<file path="config.mk">
export PLATFORM = ihp-sg13g2
export DESIGN_NAME = alu_mc
export DESIGN_NICKNAME = d
export VERILOG_FILES = /design/src/rtl/alu_pkg.sv /design/src/rtl/alu_mul_iter.sv /design/src/rtl/alu_mc.sv
export SDC_FILE = /design/constraint.sdc
export NUM_CORES = 1
export LEC_CHECK = 0
export ABC_CLOCK_PERIOD_IN_PS = 4430
export BUFFER_PORTS_ARGS = -buffer_cell sg13g2_buf_2
export CORE_MARGIN = 20
export CORE_UTILIZATION = 32
export CTS_CLUSTER_SIZE = 4
export DETAILED_ROUTE_END_ITERATION = 8
export REMOVE_ABC_BUFFERS = 1
export SKIP_CTS_REPAIR_TIMING = 1
export SLEW_MARGIN = 15
export SYNTH_ARGS = -nofsm -noshare
export SYNTH_HDL_FRONTEND = slang
export SYNTH_SLANG_ARGS = --single-unit
</file>
<file path="constraint.sdc">
create_clock -name clk -period 4.43 [get_ports clk]
set_input_delay 0.886 -clock clk [delete_from_list [all_inputs] [get_ports clk]]
set_output_delay 0.886 -clock clk [all_outputs]
set_load 0.02 [all_outputs]
</file>
<file path="src/rtl/alu_pkg.sv">
// alu_pkg: opcodes, FSM states and iteration count shared by the ALU.
// Used by alu_mc and alu_mul_iter; the multiplier needs ALU_MUL_EN.
package alu_pkg;

  typedef enum logic [3:0] {
    OP_ADD = 4'd0,
    OP_SUB = 4'd1,
    OP_AND = 4'd2,
    OP_OR  = 4'd3,
    OP_XOR = 4'd4,
    OP_SLL = 4'd5,
    OP_SRL = 4'd6,
    OP_SRA = 4'd7,
    OP_MUL = 4'd8
  } op_e;

  typedef enum logic {
    ST_IDLE = 1'b0,
    ST_MUL  = 1'b1
  } state_e;

  localparam int MUL_STEPS = 32;

endpackage

</file>
<file path="src/rtl/alu_mul_iter.sv">
// alu_mul_iter: unsigned shift-add multiplier, one bit per clock, LSB first.
// Only instantiated when ALU_MUL_EN is defined.
module alu_mul_iter
  import alu_pkg::*;
#(
  parameter int WIDTH = 32
) (
  input  logic               clk,
  input  logic               clrn,
  input  logic               load,
  input  logic [WIDTH-1:0]   a,
  input  logic [WIDTH-1:0]   b,
  output logic [2*WIDTH-1:0] prod,
  output logic               last
);

  logic [2*WIDTH-1:0] acc;
  logic [2*WIDTH-1:0] mcand;
  logic [WIDTH-1:0]   mplr;
  logic [5:0]         cnt;

  // prod is the accumulator after the step taken on the coming edge
  always_comb begin
    prod = acc + (mplr[0] ? mcand : '0);
  end

  assign last = (cnt == 6'(MUL_STEPS - 1));

  // capture operands on load, then one add/shift per clock until done
  always_ff @(posedge clk or negedge clrn) begin
    if (!clrn) begin
      acc   <= '0;
      mcand <= '0;
      mplr  <= '0;
      cnt   <= '0;
    end else if (load) begin
      acc   <= '0;
      mcand <= {{WIDTH{1'b0}}, a};
      mplr  <= b;
      cnt   <= '0;
    end else if (cnt < 6'(MUL_STEPS)) begin
      acc   <= prod;
      mcand <= mcand << 1;
      mplr  <= mplr >> 1;
      cnt   <= cnt + 6'd1;
    end
  end

endmodule

</file>
<file path="src/rtl/alu_mc.sv">
// alu_mc: multi-cycle ALU with zf/sf/cf flags and start/done handshake.
// Define ALU_MUL_EN to build the iterative MUL; otherwise opcode 8 is illegal.
module alu_mc
  import alu_pkg::*;
#(
  parameter int WIDTH = 32
) (
  input  logic             clk,
  input  logic             clrn,
  input  logic             start,
  input  logic [3:0]       op,
  input  logic [WIDTH-1:0] a,
  input  logic [WIDTH-1:0] b,
  output logic [WIDTH-1:0] result,
  output logic             zf,
  output logic             sf,
  output logic             cf,
  output logic             done,
  output logic             flag_we,
  output logic             busy,
  output logic             err
);

  state_e           state, nstate;
  logic             fin, bad, legal, is_mul;
  logic [WIDTH:0]   sum;
  logic [4:0]       sh;
  logic [WIDTH-1:0] sres, ures;
  logic             scf, ucf;

`ifdef ALU_MUL_EN
  logic               load, last;
  logic [2*WIDTH-1:0] prod;

  alu_mul_iter #(.WIDTH(WIDTH)) u_mul (
    .clk  (clk),
    .clrn (clrn),
    .load (load),
    .a    (a),
    .b    (b),
    .prod (prod),
    .last (last)
  );

  assign is_mul = (op == OP_MUL);
  assign busy   = (state == ST_MUL);
  assign legal  = (op <= OP_MUL);
`else
  assign is_mul = 1'b0;
  assign busy   = 1'b0;
  assign legal  = (op <= OP_SRA);
`endif

  // single-cycle datapath and its carry/borrow/shift-out flag
  always_comb begin
    sum  = '0;
    sres = '0;
    scf  = 1'b0;
    sh   = b[4:0];
    case (op)
      OP_ADD: begin
        sum  = {1'b0, a} + {1'b0, b};
        sres = sum[WIDTH-1:0];
        scf  = sum[WIDTH];
      end
      OP_SUB: begin
        sum  = {1'b0, a} + {1'b0, ~b} + (WIDTH+1)'(1);
        sres = sum[WIDTH-1:0];
        scf  = ~sum[WIDTH];
      end
      OP_AND: sres = a & b;
      OP_OR:  sres = a | b;
      OP_XOR: sres = a ^ b;
      OP_SLL: begin
        sres = a << sh;
        scf  = (sh != 5'd0) && a[~sh + 5'd1];
      end
      OP_SRL: begin
        sres = a >> sh;
        scf  = (sh != 5'd0) && a[sh - 5'd1];
      end
      OP_SRA: begin
        sres = WIDTH'($signed(a) >>> sh);
        scf  = (sh != 5'd0) && a[sh - 5'd1];
      end
      default: ;
    endcase
  end

  // select the value written back: multiplier product or simple result
  always_comb begin
    ures = sres;
    ucf  = scf;
`ifdef ALU_MUL_EN
    if (state == ST_MUL) begin
      ures = prod[WIDTH-1:0];
      ucf  = |prod[2*WIDTH-1:WIDTH];
    end
`endif
  end

  // state register
  always_ff @(posedge clk or negedge clrn) begin
    if (!clrn) state <= ST_IDLE;
    else       state <= nstate;
  end

  // next state and completion control
  always_comb begin
    nstate = state;
    fin    = 1'b0;
    bad    = 1'b0;
`ifdef ALU_MUL_EN
    load   = 1'b0;
`endif
    unique case (state)
      ST_IDLE: begin
        if (start) begin
          if (is_mul) begin
            nstate = ST_MUL;
`ifdef ALU_MUL_EN
            load   = 1'b1;
`endif
          end else begin
            fin = 1'b1;
            bad = ~legal;
          end
        end
      end
      ST_MUL: begin
`ifdef ALU_MUL_EN
        if (last) begin
          nstate = ST_IDLE;
          fin    = 1'b1;
        end
`else
        nstate = ST_IDLE;
`endif
      end
      default: nstate = ST_IDLE;
    endcase
  end

  // registered outputs; illegal ops leave result and flags untouched
  always_ff @(posedge clk or negedge clrn) begin
    if (!clrn) begin
      result  <= '0;
      zf      <= 1'b0;
      sf      <= 1'b0;
      cf      <= 1'b0;
      done    <= 1'b0;
      flag_we <= 1'b0;
      err     <= 1'b0;
    end else begin
      done    <= fin;
      err     <= bad;
      flag_we <= fin & ~bad;
      if (fin && !bad) begin
        result <= ures;
        zf     <= (ures == '0);
        sf     <= ures[WIDTH-1];
        cf     <= ucf;
      end
    end
  end

endmodule

</file>
==> results of run 1 <==
worst register-to-register path: cells and delay by family (launching register included):
family	cells	stage delay, ns
flops	1	0.19
compound gates	1	0.11
buf+inv	1	0.05
state kept, by name, indices dropped and copies added, names as in the netlist:
name / count
cf: 1
done: 1
err: 1
flag_we: 1
result: 32
zf: 1
worst max-delay path by stage:
stage               from             end  slack (ns)  cells past startpoint
floorplan           b[2]  zf$_DFFE_PN0P_        0.72                     16
global placement    b[0]  zf$_DFFE_PN0P_        0.15                     18
detailed placement  b[0]  zf$_DFFE_PN0P_        0.11                     20
CTS                 b[0]  zf$_DFFE_PN0P_        0.31                     20
global route        b[0]  zf$_DFFE_PN0P_        0.03                     18
finish              b[2]  zf$_DFFE_PN0P_        0.20                     19
through the flow:
stage,instance area [sq um],power [mW]
after floorplan,17700,1.10
after global placement,20200,1.47
final,20500,1.78
after CTS,20500,1.77
after global routing,20500,1.87
after detailed placement,20200,1.48
cells by family (layout without fill, tap and decap cells):
group / Yosys count / in the layout / share of synthesized area, %
flip-flops: 37 / 37 / 9.15
buffers and inverters: 298 / 385 / 12.3
XOR/XNOR: 52 / 52 / 3.81
other: 1 / 1 / 0.0366
AO/OA/AOI/OAI: 505 / 505 / 25.4
AND/OR/NAND/NOR: 620 / 620 / 26.7
multiplexers: 180 / 180 / 22.5
cells in the mapped netlist, types with 12 or more instances:
library cell,n
o21ai_1,218
buf_1,178
a21oi_1,166
nor2_1,151
nand2_1,148
mux2_1,120
mux4_1,60
nor3_1,58
and2_1,53
inv_1,53
a221oi_1,47
nand3_1,46
a22oi_1,41
nor2b_1,39
buf_2,37
dfrbpq_1,37
nand2b_1,37
xnor2_1,28
a21o_1,27
nand4_1,24
xor2_1,24
or2_1,19
buf_4,17
nor4_1,12
per-layer routing:
metal	GRT usage, %	wire, um	share of wire [%]
Metal5	0.176	574	0.86
Metal3	17.2	31600	48
Metal2	22.6	27600	42
Metal4	0.908	6670	10
cell type report:
cell class | count | area [sq um]
Clock buffer | 9 | 212
Clock inverter | 3 | 16.3
Fill cell | 4162 | 40500
Inverter | 55 | 303
Multi-Input combinational cell | 1357 | 15600
Sequential cell | 37 | 1810
Tie cell | 1 | 7.26
Timing Repair Buffer | 318 | 2570
power by group through the flow:
stage / clock (mW) / sequential [mW] / combinational [mW]
after floorplan: 0 / 0.568 / 0.536
after global placement: 0 / 0.540 / 0.927
after detailed placement: 0 / 0.541 / 0.937
after CTS: 0.287 / 0.537 / 0.942
after global routing: 0.302 / 0.540 / 1.03
final: 0.285 / 0.536 / 0.963
==> run_results.csv, run 1 <==
group,metric,value,unit
status,status,"complete, no violations",
critical_path,r2r_slack,3.98,ns
place,place_hpwl,55400,um
synthesis,synth_area,19800,sq um
sta,finClkSkew,0,ns
critical_path,r2r_end,"result[3]$_DFFE_PN0P_",
critical_path,critPathSlowestCell,"or4_1",
route,num_vias,13700,
layout,antenna_cells,0,
clock_network,clk-insertion-delay-late,0.19,ns
die,core_area,61000,sq um
global_routing,grt_antenna_before_repair,0,
route,wl_per_cell,37.3,um
power_and_ir_drop,power_frac_comb,54.0,%
route,routed_wl,66400,um
sta,hold_viol_final,0,
critical_path,criticalPathCategory,"in2reg",
sta,rsz0062_at_grt,"no",
layout,final_cell_mix,"o21ai_1, buf_1, a21oi_1",
power_and_ir_drop,pwr-share-clk,16.0,%
clock_network,cts_made_buffers,9,
critical_path,rr_startpoint,"result[3]$_DFFE_PN0P_",
synthesis,netlist_instances,1693,
synthesis,syn_avg_cell_area,11.7,sq um
critical_path,worstPathMaxFanout,7,
synthesis,synth_area_leader_cell,"mux4_1",
min_path,holdCritPathClass,"reg2reg",
sta,fin_crit,4.23,ns
place,port_buffers,108,
sta,holdWs,0.281,ns
die,ios,110,
layout,final_common_cell,"o21ai_1",
power_and_ir_drop,swShare,40.6,%
critical_path,path_common_cell,"nand4_1",
route,via_per_inst,7.69,
layout,area_growth,3.35,%
critical_path,cp_top_family,"simple AND/OR/NAND/NOR gates",
global_routing,grt_usage,10.1,%
die,tap_cells,0,
power_and_ir_drop,internal_power,1.06,mW
route,drt-initial-drc-count,1214,
critical_path,worstPathArrival,4.29,ns
synthesis,ys_types,36,
sta,postLayoutSetupSlackWorst,0.195,ns
critical_path,end_kind,"register",
critical_path,reg2reg_depth,2,
die,fp.dieArea,83400,sq um
clock_network,root_buffer,"buf_8",
power_and_ir_drop,p_leak,2600,nW
synthesis,ys_seq_area_share,9.15,%
sta,finalMaxSlewViolations,0,
die,die_w,289,um
synthesis,synthTopCellsByArea,"mux4_1, mux2_1, o21ai_1, dfrbpq_1, a21oi_1",
sta,tightest_slew,0.502,ns
place,dp_cells,1768,
min_path,hp-start,"result[7]$_DFFE_PN0P_",
die,die-height,289,um
synthesis,ys_ff_latch,37,
power_and_ir_drop,p_switching,725,uW
critical_path,slowest_delay,0.33,ns
place,globalplace.congestion,0.671,
power_and_ir_drop,cellPowerDensity,87.1,nW/um^2
power_and_ir_drop,ir_drop,2.72,mV
min_path,min_to,"result[7]$_DFFE_PN0P_",
synthesis,netlist.area_leader.share,11.5,%
place,place_ws,0.110,ns
route,antenna_left,0,
critical_path,critPathLaunchType,"input pin",
synthesis,ys_warn_count,1,
route,drt_first_pass_iters,5,
critical_path,path_buf_inv,3,
critical_path,crit_chain,"buf_2 -> buf_1 -> nand2b_1 -> and3_2 -> or4_1 -> nand4_1 -> nand4_1 -> a21o_1 -> a221oi_1 -> buf_1 -> nor3_1 -> a21oi_1 -> nor4_1 -> nor3_2 -> mux2_1 -> a221oi_1 -> nand4_1 -> or2_1 -> o21ai_1",
global_routing,grt_pass1_vias,12900,
global_routing,grt-ovfl-total,0,
clock_network,cts_buffer_depth,2,
clock_network,htreeDepth,3,
sta,slew_headroom,80.0,%
sta,max_freq,236,MHz
layout,fin_util,33.6,%
clock_network,cts.sink_count,37,
global_routing,grt_pass1_wl,96300,um
synthesis,synth_ff_type,"dfrbpq_1",
layout,instances_no_fill,1780,
sta,finalCritPeriodShare,95.6,%
sta,finalSetupTns,0,ns
layout,fin_nets,1850,
clock_network,tritoncts,"built",
sta,finalSetupViolations,0,
route,route.detailed.drc,0,
min_path,min_path_cells,2,
run,cap_violations,0,
sta,drv_fanout,0,
clock_network,clkTransAtPathRegs,0.03,ns
die,std_cell_rows,65,
global_routing,grt_max_degree,9,
critical_path,cp.required,4.48,ns
power_and_ir_drop,pwr-share-seq,30.0,%
layout,drive_gt1_share,8.43,%
die,initial_core_util,32.5,%
Power figures use the tool's default switching activity.
==> run 2, diff against run 1 <==
ABC_CLOCK_PERIOD_IN_PS = 3700   (was 4430)
clock period = 3.7 ns   (was 4.43 ns; I/O delays follow)
==> run 2 against run 1 <==
Hold slack improved by 0.0031 ns. Die area unchanged. Wire length increased by 2.2%. Critical endpoint unchanged. Via count increased by 4.0%. Final area increased by 11%. Total power increased by 26%. Sequential share of layout area decreased by 0.89 points. Combinational power increased by 33%.
==> run_results.csv, run 2 (synthesis results as in run 1) <==
group,metric,value,unit
status,status,"complete, no violations",
global_routing,grt_usage,10.4,%
sta,postLayoutSetupSlackWorst,0.107,ns
power_and_ir_drop,ir_drop,1.71,mV
critical_path,criticalPathCategory,"in2reg",
sta,tightest_slew,0.516,ns
power_and_ir_drop,total_power,2.25,mW
clock_network,cts_made_buffers,9,
critical_path,worstPathMaxFanout,8,
route,route.detailed.drc,0,
place,place_hpwl,57500,um
sta,hold_viol_final,0,
global_routing,grt_max_degree,9,
place,place_ws,-0.191,ns
layout,antenna_cells,0,
sta,slew_headroom,79.4,%
clock_network,clkTransAtPathRegs,0.03,ns
layout,fin_nets,2088,
run,cap_violations,0,
route,antenna_left,0,
layout,multi_input_area,15600,sq um
critical_path,path_common_cell,"buf_2",
clock_network,root_buffer,"buf_8",
critical_path,path_buf_inv,6,
layout,final_common_cell,"buf_1",
critical_path,slowest_delay,0.23,ns
critical_path,crit_chain,"buf_2 -> buf_8 -> buf_2 -> buf_8 -> o21ai_1 -> a21o_2 -> a21o_1 -> a221oi_1 -> buf_2 -> and3_1 -> a221oi_1 -> buf_2 -> o21ai_1 -> nand4_1 -> nor3_2 -> a21oi_2 -> mux2_1 -> a221oi_1 -> nand4_1 -> or2_1 -> o21ai_1",
sta,fin_crit,3.59,ns
layout,fillers,4115,
sta,max_freq,278,MHz
global_routing,grt_pass1_wl,100000,um
sta,finalSetupViolations,0,
critical_path,critPathSlowestCell,"nand4_1",
global_routing,grt_antenna_before_repair,0,
die,initial_core_util,32.5,%
layout,fin_util,37.3,%
route,via_per_inst,7.05,
critical_path,cp_top_family,"compound AO/OA/AOI/OAI gates",
layout,final_cell_mix,"buf_1, o21ai_1, a21oi_1",
route,drt_first_pass_iters,5,
critical_path,worstPathArrival,3.65,ns
layout,largest_reg_flops,32,
die,fp.dieArea,83400,sq um
die,die_w,289,um
clock_network,clk-insertion-delay-late,0.19,ns
die,std_cell_rows,65,
power_and_ir_drop,cellPowerDensity,99.1,nW/um^2
critical_path,cp.required,3.76,ns
sta,drv_fanout,0,
clock_network,tritoncts,"built",
route,routed_wl,67800,um
die,ios,110,
critical_path,end_kind,"register",
critical_path,critPathLaunchType,"input pin",
place,port_buffers,108,
sta,finClkSkew,0,ns
layout,regArea,1810,sq um
power_and_ir_drop,p_leak,2480,nW
layout,area_growth,14.9,%
layout,drive_gt1_share,11.1,%
die,core_area,61000,sq um
clock_network,htreeDepth,3,
min_path,holdCritPathClass,"reg2reg",
clock_network,cts.sink_count,37,
die,tap_cells,0,
route,num_vias,14200,
sta,holdWs,0.284,ns
clock_network,cts_buffer_depth,2,
global_routing,grt-ovfl-total,0,
route,drt-initial-drc-count,1230,
die,die-height,289,um
route,wl_per_cell,33.6,um
sta,finalSetupTns,0,ns
place,globalplace.congestion,0.590,
global_routing,grt_pass1_vias,13800,
sta,finalCritPeriodShare,97.1,%
sta,finalMaxSlewViolations,0,
layout,top_register,"result",
[run 2: per-layer routing]
metal   track usage, %  vias up  routed length [um]
Metal5          0.0245        -                 293
Metal4            1.25       31                6880
Metal3            17.5      863               31700
Metal2            23.4     6597               28900
Metal1               -     6731                   -
[run 2: stage by stage]
stage	cells	cell area, sq um
after floorplan	1450	17700
after global placement	1991	22300
after detailed placement	1991	22300
after CTS	2003	22600
after global routing	2018	22800
final	2018	22800
[run 2: final timing paths]
path | startpoint | to | slack [ns] | cells after the start
worst min register to register | result[28]$_DFFE_PN0P_ | result[28]$_DFFE_PN0P_ | 0.28 | 2
worst max register to register | result[3]$_DFFE_PN0P_ | result[3]$_DFFE_PN0P_ | 3.27 | 2
min in group asynchronous | clrn | result[18]$_DFFE_PN0P_ | 0.75 | 1
worst max-delay path | b[1] | zf$_DFFE_PN0P_ | 0.11 | 21
max in group asynchronous | clrn | result[2]$_DFFE_PN0P_ | 2.13 | 4
worst min-delay path | result[28]$_DFFE_PN0P_ | result[28]$_DFFE_PN0P_ | 0.28 | 2
[run 2: cell type report]
| cell class | count | share of cell area [%] |
|---|---|---|
| flip-flops and latches | 37 | 7.97 |
| clock buffers | 9 | 0.933 |
| clock inverters | 3 | 0.0718 |
| multi-input cells | 1357 | 68.6 |
| inverters | 55 | 1.34 |
| tie cells | 1 | 0.0319 |
| repair buffers | 556 | 21.0 |
[run 2: where the power goes]
group | switching [mW] | internal [mW]
Combinational | 0.723 | 0.556
Sequential | 0.0196 | 0.620
Clock | 0.152 | 0.182
[run 2: worst register-to-register path, stage by stage (launching register included)]
cell and delay, ns:
dfrbpq_1 0.18, o21ai_1 0.09, inv_1 0.05
==> run 3, diff against run 2 <==
CORE_ASPECT_RATIO = 0.75   (was not set)
==> run 3 against run 2 <==
Die area is 0.25% higher. Clock skew unchanged. Critical path type unchanged. Largest power group unchanged. Largest cell class unchanged. Clock power rose by 59%. Critical endpoint unchanged.
==> run_results.csv, run 3 (synthesis results as in run 1) <==
group,metric,value,unit
status,status,"complete, no violations",
layout,final_cell_mix,"buf_1, o21ai_1, a21oi_1",
clock_network,cts.sink_count,37,
sta,finalCritPeriodShare,97.9,%
layout,antenna_cells,0,
die,initial_core_util,32.6,%
die,core_area,60800,sq um
critical_path,crit_chain,"buf_2 -> nand2b_1 -> and3_2 -> or4_1 -> nand4_1 -> nand4_1 -> buf_8 -> a21o_1 -> buf_1 -> nand4_1 -> nand3b_1 -> buf_1 -> a21oi_2 -> o21ai_1 -> a21oi_2 -> mux2_1 -> a221oi_1 -> nand3_1 -> or2_1 -> o21ai_1",
layout,multi_input_area,15600,sq um
route,wl_per_cell,35.8,um
place,place_hpwl,59800,um
layout,drive_gt1_share,9.90,%
global_routing,grt_max_degree,9,
route,wl_metal4,4530,um
clock_network,htreeDepth,3,
route,num_vias,14100,
layout,fin_util,36.8,%
die,die_w,327,um
critical_path,cp_top_family,"simple AND/OR/NAND/NOR gates",
run,cap_violations,0,
die,tap_cells,0,
min_path,min_path_cells,2,
sta,holdWs,0.280,ns
sta,hold_viol_final,0,
die,ios,110,
place,globalplace.congestion,0.615,
route,via_per_inst,7.15,
global_routing,grt-ovfl-total,0,
sta,slew_headroom,77.8,%
die,std_cell_rows,56,
min_path,holdCritPathClass,"reg2reg",
sta,max_freq,276,MHz
layout,fillers,4099,
route,drt-initial-drc-count,1016,
power_and_ir_drop,p_leak,2480,nW
critical_path,cp.required,3.75,ns
sta,fin_crit,3.62,ns
clock_network,clk-insertion-delay-late,0.18,ns
place,placed_cell_area,21800,sq um
route,routed_wl,70500,um
critical_path,path_buf_inv,4,
critical_path,reg2reg_depth,2,
route,wl_metal3,37000,um
critical_path,end_kind,"register",
clock_network,root_buffer,"buf_16",
sta,finalSetupViolations,0,
layout,final_cell_area,22400,sq um
die,fp.dieArea,83600,sq um
layout,area_growth,12.9,%
global_routing,grt_usage,10.7,%
critical_path,cp_num_cells,20,
critical_path,worstPathMaxFanout,8,
critical_path,slowest_delay,0.29,ns
layout,largest_reg_flops,32,
global_routing,grt_pass1_wl,102000,um
layout,regArea,1810,sq um
sta,finalMaxSlewViolations,0,
critical_path,critPathSlowestCell,"or4_1",
route,drt_first_pass_iters,5,
route,antenna_left,0,
place,port_buffers,108,
die,die-height,255,um
critical_path,criticalPathCategory,"in2reg",
clock_network,clkTransAtPathRegs,0.02,ns
layout,final_common_cell,"buf_1",
clock_network,cts_buffer_depth,2,
sta,finClkSkew,0,ns
critical_path,path_common_cell,"nand4_1",
global_routing,grt_pass1_vias,13700,
power_and_ir_drop,cellPowerDensity,110,nW/um^2
global_routing,grt_antenna_before_repair,0,
sta,drv_fanout,0,
clock_network,tritoncts,"built",
route,route.detailed.drc,0,
clock_network,cts_made_buffers,9,
layout,fin_nets,2039,
critical_path,critPathLaunchType,"input pin",
layout,top_register,"result",
power_and_ir_drop,ir_drop,3.38,mV
sta,tightest_slew,0.555,ns
critical_path,worstPathArrival,3.67,ns
route,drt-metal2-wl,27800,um
[run 3: changes by cell type in the layout (fill, tap and decap cells not counted), moves of 2 or more]
cell / previous run / this run
nor2_1: 151 / 149
nor2_2: 1 / 3
a21o_1: 25 / 27
buf_1: 364 / 344
buf_2: 159 / 143
buf_16: 2 / 9
buf_4: 13 / 8
buf_8: 27 / 12
a21o_2: 2 / 0
[run 3: final cells by class]
| type | instances | share of cell area, % |
|---|---|---|
| Inverter | 55 | 1.36 |
| Tie cell | 1 | 0.0325 |
| Multi-Input combinational cell | 1357 | 69.9 |
| Clock buffer | 9 | 1.83 |
| Timing Repair Buffer | 507 | 18.8 |
| Clock inverter | 3 | 0.0730 |
| Sequential cell | 37 | 8.11 |
[run 3: path summary, 6_finish.rpt]
kind / startpoint / endpoint / slack, ns
worst min register to register: result[29]$_DFFE_PN0P_ / result[29]$_DFFE_PN0P_ / 0.28
worst max-delay path: b[2] / zf$_DFFE_PN0P_ / 0.08
min in group asynchronous: clrn / result[25]$_DFFE_PN0P_ / 0.76
max in group asynchronous: clrn / result[5]$_DFFE_PN0P_ / 2.28
worst max register to register: result[3]$_DFFE_PN0P_ / result[3]$_DFFE_PN0P_ / 3.24
worst min-delay path: result[29]$_DFFE_PN0P_ / result[29]$_DFFE_PN0P_ / 0.28
[run 3: worst register-to-register path, stage by stage, from the launching register on]
cell	delay [ns]
dfrbpq_1	0.19
o21ai_1	0.11
inv_1	0.05
[run 3: per-layer routing]
layer / vias to the layer above / global-route usage (%) / share of wire, %
Metal5: - / 0.347 / 1.6
Metal4: 75 / 0.349 / 6.4
Metal2: 6586 / 21.1 / 39
Metal1: 6622 / - / -
Metal3: 792 / 20.8 / 53
[run 3: metrics by stage]
step           std cells  setup slack [ns]  TNS [ns]  total power [mW]
3_3_place_gp        1945            -0.245    -0.245              1.86
2_1_floorplan       1450             0.133         0              1.32
5_1_grt             1969           -0.0276   -0.0276              2.57
6_report            1969            0.0773         0              2.46
4_1_cts             1958           -0.0167   -0.0167              2.42
3_5_place_dp        1946            -0.232    -0.232              1.87
[run 3: power by group]
| part | switching [mW] | total, mW | internal [mW] |
|---|---|---|---|
| combinational | 0.746 | 1.28 | 0.536 |
| clock | 0.177 | 0.534 | 0.356 |
| sequential | 0.0197 | 0.641 | 0.622 |
| total | 0.942 | 2.46 | 1.51 |
